**src/rtl/btb_predictor_if.sv**
```systemverilog
// Fetch/execute side bundle for btb_predictor.
// master: pipeline (IF lookup, EX training); slave: the predictor itself.
interface btb_predictor_if #(
  parameter int ADDR_W = 32
);
  logic              lookup_pc_unused_guard;
  logic [ADDR_W-1:0] lookup_pc;
  logic              pred_taken;
  logic [ADDR_W-1:0] next_pc;

  logic              upd_valid;
  logic [ADDR_W-1:0] upd_pc;
  logic              upd_taken;
  logic [ADDR_W-1:0] upd_target;
  logic              upd_pred_taken;
  logic [ADDR_W-1:0] upd_pred_target;
  logic              inval;

  logic              flush;
  logic [ADDR_W-1:0] redirect_pc;

  logic [31:0]       stat_lookups;
  logic [31:0]       stat_mispredicts;

  modport master (
    output lookup_pc, upd_valid, upd_pc, upd_taken, upd_target,
           upd_pred_taken, upd_pred_target, inval,
    input  pred_taken, next_pc, flush, redirect_pc,
           stat_lookups, stat_mispredicts
  );

  modport slave (
    input  lookup_pc, upd_valid, upd_pc, upd_taken, upd_target,
           upd_pred_taken, upd_pred_target, inval,
    output pred_taken, next_pc, flush, redirect_pc,
           stat_lookups, stat_mispredicts
  );
endinterface

```
**src/rtl/btb_predictor.sv**
```systemverilog
// Direct-mapped, tagged branch target buffer with saturating direction
// counters. Lookup is combinational off the registered table; training
// happens at the rising edge with a single write port. Misprediction
// flush/redirect are combinational on the EX-side update inputs.
//
// Optional build macro: BTB_STATS_EN adds saturating lookup/mispredict
// counters; without it both stat ports read 0 and no registers exist.
module btb_predictor #(
  parameter int ENTRIES = 16,
  parameter int ADDR_W  = 32,
  parameter int CNT_W   = 2
) (
  input logic               clk,
  input logic               rst_n,
  btb_predictor_if.slave    bus
);
  localparam int IDX_W = $clog2(ENTRIES);
  localparam int TAG_W = ADDR_W - IDX_W - 2;

  localparam logic [CNT_W-1:0] CNT_MAX = '1;
  localparam logic [CNT_W-1:0] CNT_WT  = CNT_W'(1 << (CNT_W - 1));
  localparam logic [CNT_W-1:0] CNT_WNT = CNT_WT - 1'b1;

  logic              valid_q  [ENTRIES];
  logic [TAG_W-1:0]  tag_q    [ENTRIES];
  logic [ADDR_W-1:0] target_q [ENTRIES];
  logic [CNT_W-1:0]  cnt_q    [ENTRIES];

  logic [IDX_W-1:0]  lk_idx;
  logic [TAG_W-1:0]  lk_tag;
  logic              lk_hit;
  logic              lk_taken;

  logic [IDX_W-1:0]  up_idx;
  logic [TAG_W-1:0]  up_tag;
  logic              up_hit;
  logic [CNT_W-1:0]  up_cnt;
  logic [CNT_W-1:0]  up_cnt_nxt;

  logic              flush;

  // pc[1:0] never participates in index or tag.
  logic unused_pc_lsbs;
  assign unused_pc_lsbs = ^{bus.lookup_pc[1:0], bus.upd_pc[1:0]};

  assign lk_idx   = bus.lookup_pc[IDX_W+1:2];
  assign lk_tag   = bus.lookup_pc[ADDR_W-1:IDX_W+2];
  assign lk_hit   = valid_q[lk_idx] && (tag_q[lk_idx] == lk_tag);
  assign lk_taken = lk_hit && cnt_q[lk_idx][CNT_W-1];

  assign bus.pred_taken = lk_taken;
  assign bus.next_pc    = lk_taken ? target_q[lk_idx]
                                   : bus.lookup_pc + ADDR_W'(4);

  assign up_idx = bus.upd_pc[IDX_W+1:2];
  assign up_tag = bus.upd_pc[ADDR_W-1:IDX_W+2];
  assign up_hit = valid_q[up_idx] && (tag_q[up_idx] == up_tag);
  assign up_cnt = cnt_q[up_idx];

  // Saturating step of the trained entry's direction counter.
  always_comb begin
    up_cnt_nxt = up_cnt;
    if (bus.upd_taken) begin
      if (up_cnt != CNT_MAX) up_cnt_nxt = up_cnt + 1'b1;
    end else begin
      if (up_cnt != '0) up_cnt_nxt = up_cnt - 1'b1;
    end
  end

  // Misprediction: wrong direction, or taken with a stale target.
  // Held low while in reset so a pending EX update cannot kill the pipe.
  assign flush = rst_n && bus.upd_valid &&
                 ((bus.upd_taken != bus.upd_pred_taken) ||
                  (bus.upd_taken && (bus.upd_target != bus.upd_pred_target)));

  assign bus.flush       = flush;
  assign bus.redirect_pc = bus.upd_taken ? bus.upd_target
                                         : bus.upd_pc + ADDR_W'(4);

  // Table write port; inval wins over a same-cycle update.
  always_ff @(posedge clk or negedge rst_n) begin
    if (!rst_n) begin
      for (int i = 0; i < ENTRIES; i++) begin
        valid_q[i]  <= 1'b0;
        tag_q[i]    <= '0;
        target_q[i] <= '0;
        cnt_q[i]    <= CNT_WNT;
      end
    end else if (bus.inval) begin
      for (int i = 0; i < ENTRIES; i++) begin
        valid_q[i] <= 1'b0;
      end
    end else if (bus.upd_valid) begin
      if (up_hit) begin
        cnt_q[up_idx] <= up_cnt_nxt;
        if (bus.upd_taken) target_q[up_idx] <= bus.upd_target;
      end else if (bus.upd_taken) begin
        valid_q[up_idx]  <= 1'b1;
        tag_q[up_idx]    <= up_tag;
        target_q[up_idx] <= bus.upd_target;
        cnt_q[up_idx]    <= CNT_WT;
      end
    end
  end

`ifdef BTB_STATS_EN
  logic [31:0] stat_lk_q;
  logic [31:0] stat_mp_q;

  // Saturating event counters, cleared only by reset.
  always_ff @(posedge clk or negedge rst_n) begin
    if (!rst_n) begin
      stat_lk_q <= '0;
      stat_mp_q <= '0;
    end else begin
      if (stat_lk_q != 32'hFFFF_FFFF) stat_lk_q <= stat_lk_q + 32'd1;
      if (flush && (stat_mp_q != 32'hFFFF_FFFF)) stat_mp_q <= stat_mp_q + 32'd1;
    end
  end

  assign bus.stat_lookups     = stat_lk_q;
  assign bus.stat_mispredicts = stat_mp_q;
`else
  assign bus.stat_lookups     = '0;
  assign bus.stat_mispredicts = '0;
`endif

endmodule

```
**src/flat_wrapper.sv**
```systemverilog
// flat-port wrapper written by rule: the top's interface ports become plain ports
module btb_predictor_flat 
#(
  parameter int ENTRIES = 16,
  parameter int ADDR_W  = 32,
  parameter int CNT_W   = 2
)
  (clk, rst_n, bus_lookup_pc, bus_upd_valid, bus_upd_pc, bus_upd_taken, bus_upd_target, bus_upd_pred_taken, bus_upd_pred_target, bus_inval, bus_pred_taken, bus_next_pc, bus_flush, bus_redirect_pc, bus_stat_lookups, bus_stat_mispredicts);
  btb_predictor_if #(.ADDR_W(ADDR_W)) bus_i ();
  input logic clk;
  input logic rst_n;
  input wire logic [$bits(bus_i.lookup_pc)-1:0] bus_lookup_pc;
  input wire logic [$bits(bus_i.upd_valid)-1:0] bus_upd_valid;
  input wire logic [$bits(bus_i.upd_pc)-1:0] bus_upd_pc;
  input wire logic [$bits(bus_i.upd_taken)-1:0] bus_upd_taken;
  input wire logic [$bits(bus_i.upd_target)-1:0] bus_upd_target;
  input wire logic [$bits(bus_i.upd_pred_taken)-1:0] bus_upd_pred_taken;
  input wire logic [$bits(bus_i.upd_pred_target)-1:0] bus_upd_pred_target;
  input wire logic [$bits(bus_i.inval)-1:0] bus_inval;
  output wire logic [$bits(bus_i.pred_taken)-1:0] bus_pred_taken;
  output wire logic [$bits(bus_i.next_pc)-1:0] bus_next_pc;
  output wire logic [$bits(bus_i.flush)-1:0] bus_flush;
  output wire logic [$bits(bus_i.redirect_pc)-1:0] bus_redirect_pc;
  output wire logic [$bits(bus_i.stat_lookups)-1:0] bus_stat_lookups;
  output wire logic [$bits(bus_i.stat_mispredicts)-1:0] bus_stat_mispredicts;
  assign bus_i.lookup_pc = bus_lookup_pc;
  assign bus_i.upd_valid = bus_upd_valid;
  assign bus_i.upd_pc = bus_upd_pc;
  assign bus_i.upd_taken = bus_upd_taken;
  assign bus_i.upd_target = bus_upd_target;
  assign bus_i.upd_pred_taken = bus_upd_pred_taken;
  assign bus_i.upd_pred_target = bus_upd_pred_target;
  assign bus_i.inval = bus_inval;
  assign bus_pred_taken = bus_i.pred_taken;
  assign bus_next_pc = bus_i.next_pc;
  assign bus_flush = bus_i.flush;
  assign bus_redirect_pc = bus_i.redirect_pc;
  assign bus_stat_lookups = bus_i.stat_lookups;
  assign bus_stat_mispredicts = bus_i.stat_mispredicts;
  btb_predictor #(.ENTRIES(ENTRIES), .ADDR_W(ADDR_W), .CNT_W(CNT_W)) u_core (.clk(clk), .rst_n(rst_n), .bus(bus_i));
endmodule
```
**config.mk**
```make
export PLATFORM = ihp-sg13g2
export DESIGN_NAME = btb_predictor_flat
export DESIGN_NICKNAME = d
export VERILOG_FILES = /design/src/rtl/btb_predictor_if.sv /design/src/rtl/btb_predictor.sv /design/src/flat_wrapper.sv
export SDC_FILE = /design/constraint.sdc
export NUM_CORES = 2
export LEC_CHECK = 0
export BUFFER_PORTS_ARGS = -buffer_cell sg13g2_buf_2
export CORE_MARGIN = 20
export CORE_UTILIZATION = 61
export CTS_CLUSTER_SIZE = 5
export DETAILED_ROUTE_END_ITERATION = 16
export GPL_ROUTABILITY_DRIVEN = 0
export PLACE_DENSITY = 0.91
export SLEW_MARGIN = 0
export SYNTH_ARGS = -nofsm -noshare
export SYNTH_HDL_FRONTEND = slang
export SYNTH_SLANG_ARGS = --single-unit
```
**constraint.sdc**
```tcl
create_clock -name clk -period 4.06 [get_ports clk]
set_clock_uncertainty 0.2 [all_clocks]
set_input_delay 1.015 -clock clk [delete_from_list [all_inputs] [get_ports clk]]
set_output_delay 1.015 -clock clk [all_outputs]
set_load 0.02 [all_outputs]
```
==> results by group <==
Critical path
  • Crit path DAT: 3.42 ns
  • WS Path Type: input port to output pin
  • CP Cell Sequence: buf_16, buf_16, buf_16, buf_16, buf_1, mux4_1, mux2_1, xor2_1, nor3_2, a22oi_1, or2_1, nor4_2, buf_2, buf_8, buf_16, buf_16, mux2_1, buf_8
  • Crit path required time: 2.84 ns
  • Max incr delay on CP: 0.28 ns
  • CP bufs+invs: 10
  • Worst path most repeated cell: buf_16
  • CP Launch Type: input port
  • Top delay family on crit path: buffers and inverters
  • Worst setup EP type: output pin
  • Slowest cell on crit path: mux4_1
  • Critical path fanouts, max: 8

Logic synthesis
  • Synth area leader: dfrbpq_1
  • Top FF cell, synth: dfrbpq_1
  • Post-Syn Area: 95700 um^2
  • Syn_area_per_cell: 25.8 um^2
  • Flops & latches, synth: 976
  • Gate Count Post-Synth: 3708
  • Synth area leaders: dfrbpq_1 50%, mux2_1 20%, mux4_1 15%, buf_8 2.0%, buf_1 2.0%
  • Post-synth top area share: 0.499
  • Sequential element share of the synthesized area: 0.499
  • Synth cell types: 39
  • Yosys warns: 1

Global routing
  • Largest net degree at the start of global routing: 17
  • Vias in the first global route: 40300
  • Overall fraction of global-route tracks in use: 0.192
  • Grt total ovfl: 0
  • Number of antenna violations at the first check in global routing: 1
  • First-pass GRT wire length: 401000 um

Detailed routing
  • DRC: 0
  • DRT Pass-1 Iters: 5
  • Via Count: 43900
  • Drt initial violations: 6068
  • Avg WL per Cell: 67.2 um
  • Drt total wl: 309000 um
  • Via density: 9.54
  • Final ANT Viol Nets: 0

Place
  • Post-placement cell count: 4309
  • Port Buffer Count: 199
  • Dpl cell area: 101000 um^2
  • Hpwl dp: 175000 um

Final layout
  • Share of cells above drive strength 1: 0.168
  • # diodes: 0
  • Net count, final: 4728
  • Post-route insts no fill: 4598
  • Area Growth Syn to Fin: 18.6%
  • Final Cell Area: 114000 um^2

Timing
  • Setup violations, final: 315
  • RSZ-0062 raised after global routing: true
  • Rel. slew slack: 0.623
  • Period utilisation layout: 1.14
  • Final worst slack: -0.576 ns
  • Slew @ Worst Pin: 0.946 ns
  • Final Critical Period: 4.64 ns
  • Slew Limit Fails: 0
  • Final Hold Fails: 0
  • Achievable Freq: 216 MHz
  • Max-fanout violation count: 1

Flow run
  • Max_cap viols: 0

Hold path
  • Worst min path class: flip-flop to flip-flop

CTS
  • Clk Latency, worst-skew pair: 0.44 ns
  • TritonCTS clock tree: done
  • Hold buffer count at CTS: 0
  • Clock slew at reported path FFs: 0.02 ns
  • CTS Buf Count: 245
  • Sink Count: 976
  • Clk root buf: buf_16
  • Clk buf depth: 4
  • Htree depth: 5

Floorplan
  • Die width: 436 um
  • Initial core utilization: 0.615
  • Die Span Y: 436 um
  • Site row count: 104
  • Core Area: 156000 um^2
  • Num tapcells: 0
  • Io pins: 264
  • Die area: 190000 um^2

Run status
  • Run status: finished with violations
  • Failing checks: fanout limit, setup timing

Power and ir drop
  • Worst VDD drop: 0.00501 V
  • Pwr per Cell Area: 278 nW/um^2
  • Leak Pwr: 3900 nW
sequential cells by signal, indices dropped and copies added, names as in the netlist:
name,cells
u_core.target_q,512
u_core.tag_q,416
u_core.cnt_q,32
u_core.valid_q,16
synthesized netlist by cell type, drive strengths merged, types with 10 or more instances:
library cell and instances:
a22oi 55, and4 13, dfrbpq 976, nor2 67, nand3 41, nand2 116
nor2b 10, xnor2 90, o21ai 97, nor4 16, nand4 28, a21oi 24
xor2 61, and2 19, buf 494, nor3 20, mux4 371, mux2 1079
inv 77, nand2b 29
final cells by class:
cell class                 count  area (um^2)
sequential                   976        47800
fill                        4922        42100
multi-input combinational   2160        41200
timing repair buffer        1070        12300
clock buffer                 250        11300
tie                           64          464
inverter                      77          426
clock inverter                 1         5.44
power breakdown:
group | switching [mW] | internal, mW
Clock | 4.04 | 8.92
Combinational | 1.58 | 1.68
Sequential | 0.783 | 14.6
Total | 6.40 | 25.2
final timing paths:
kind                       slack, ns  cells past startpoint                                to                          start
setup / recovery               -0.58                     18                   bus_next_pc[10]               bus_lookup_pc[2]
setup reg to reg                1.25                     11      u_core.cnt_q[20]$_DFFE_PN1P_  u_core.tag_q[161]$_DFFE_PN0P_
min in group asynchronous       0.77                      1  u_core.target_q[195]$_DFFE_PN0P_                          rst_n
hold / removal                  0.11                      2      u_core.cnt_q[30]$_DFFE_PN1P_   u_core.cnt_q[30]$_DFFE_PN1P_
max in group asynchronous       1.04                      8     u_core.tag_q[231]$_DFFE_PN0P_                          rst_n
hold reg to reg                 0.11                      2      u_core.cnt_q[30]$_DFFE_PN1P_   u_core.cnt_q[30]$_DFFE_PN1P_
repair_timing:
item | CTS | global route
resized for setup | 73 | 80
setup buffers | 22 | 28
hold endpoints to repair | 0 | 0
setup endpoints to repair | 44 | 486
pin swaps | 24 | 43
metal layers:
| metal | track usage | vias up | routed length, um |
|---|---|---|---|
| Metal3 | 0.271 | 5203 | 120000 |
| Metal1 | - | 16500 | - |
| Metal5 | 0.00559 | - | 3160 |
| Metal4 | 0.0564 | 314 | 52000 |
| Metal2 | 0.456 | 21800 | 134000 |
per-stage QoR:
stage / worst slack, ns / hold WS [ns] / util / power (mW) / TNS, ns
floorplan: 0.0165 / 0.0630 / - / 17.0 / 0
global placement: -1.23 / 0.0759 / 0.646 / 17.9 / -99.82
detailed placement: -1.21 / 0.0810 / 0.646 / 18.0 / -138.66
CTS: -0.426 / 0.0930 / 0.724 / 30.8 / -11.80
global route: -0.660 / 0.116 / 0.730 / 31.9 / -21.54
finish: -0.576 / 0.109 / 0.730 / 31.6 / -30.71
cells in the final DEF (no fill, tap or decap), types with 5 or more instances in the layout:
cell type and instances:
nor4_1 9, nor3_2 10, nor2b_1 9, nand4_1 28
xor2_1 61, xnor2_1 90, a21oi_2 6, nand3b_1 5
a221oi_1 8, buf_4 41, o21ai_1 97, nor3_1 10
nand2_2 14, nand2b_1 29, inv_1 76, dfrbpq_1 976
nand3_1 41, nor4_2 7, buf_2 281, or2_1 5
tielo 64, a22oi_1 55, and4_1 9, a21oi_1 18
buf_16 307, buf_1 597, mux2_1 1078, nor2_1 63
buf_8 94, mux4_1 371, and2_1 18, nand2_1 102
cell families after synthesis:
logic type | share of synthesized area
AOI/OAI and AO/OA | 0.0192
DFF | 0.499
muxes | 0.352
and+or+nand+nor | 0.0349
xor gates and xnor gates | 0.0229
other | 0.0000758
buffers and inverters | 0.0714
tightest hold or removal path, stage by stage, from the launching register on:
cell	delay (ns)
dfrbpq_1	0.18
inv_1	0.05
a22oi_1	0.05
Power figures use the tool's default switching activity.
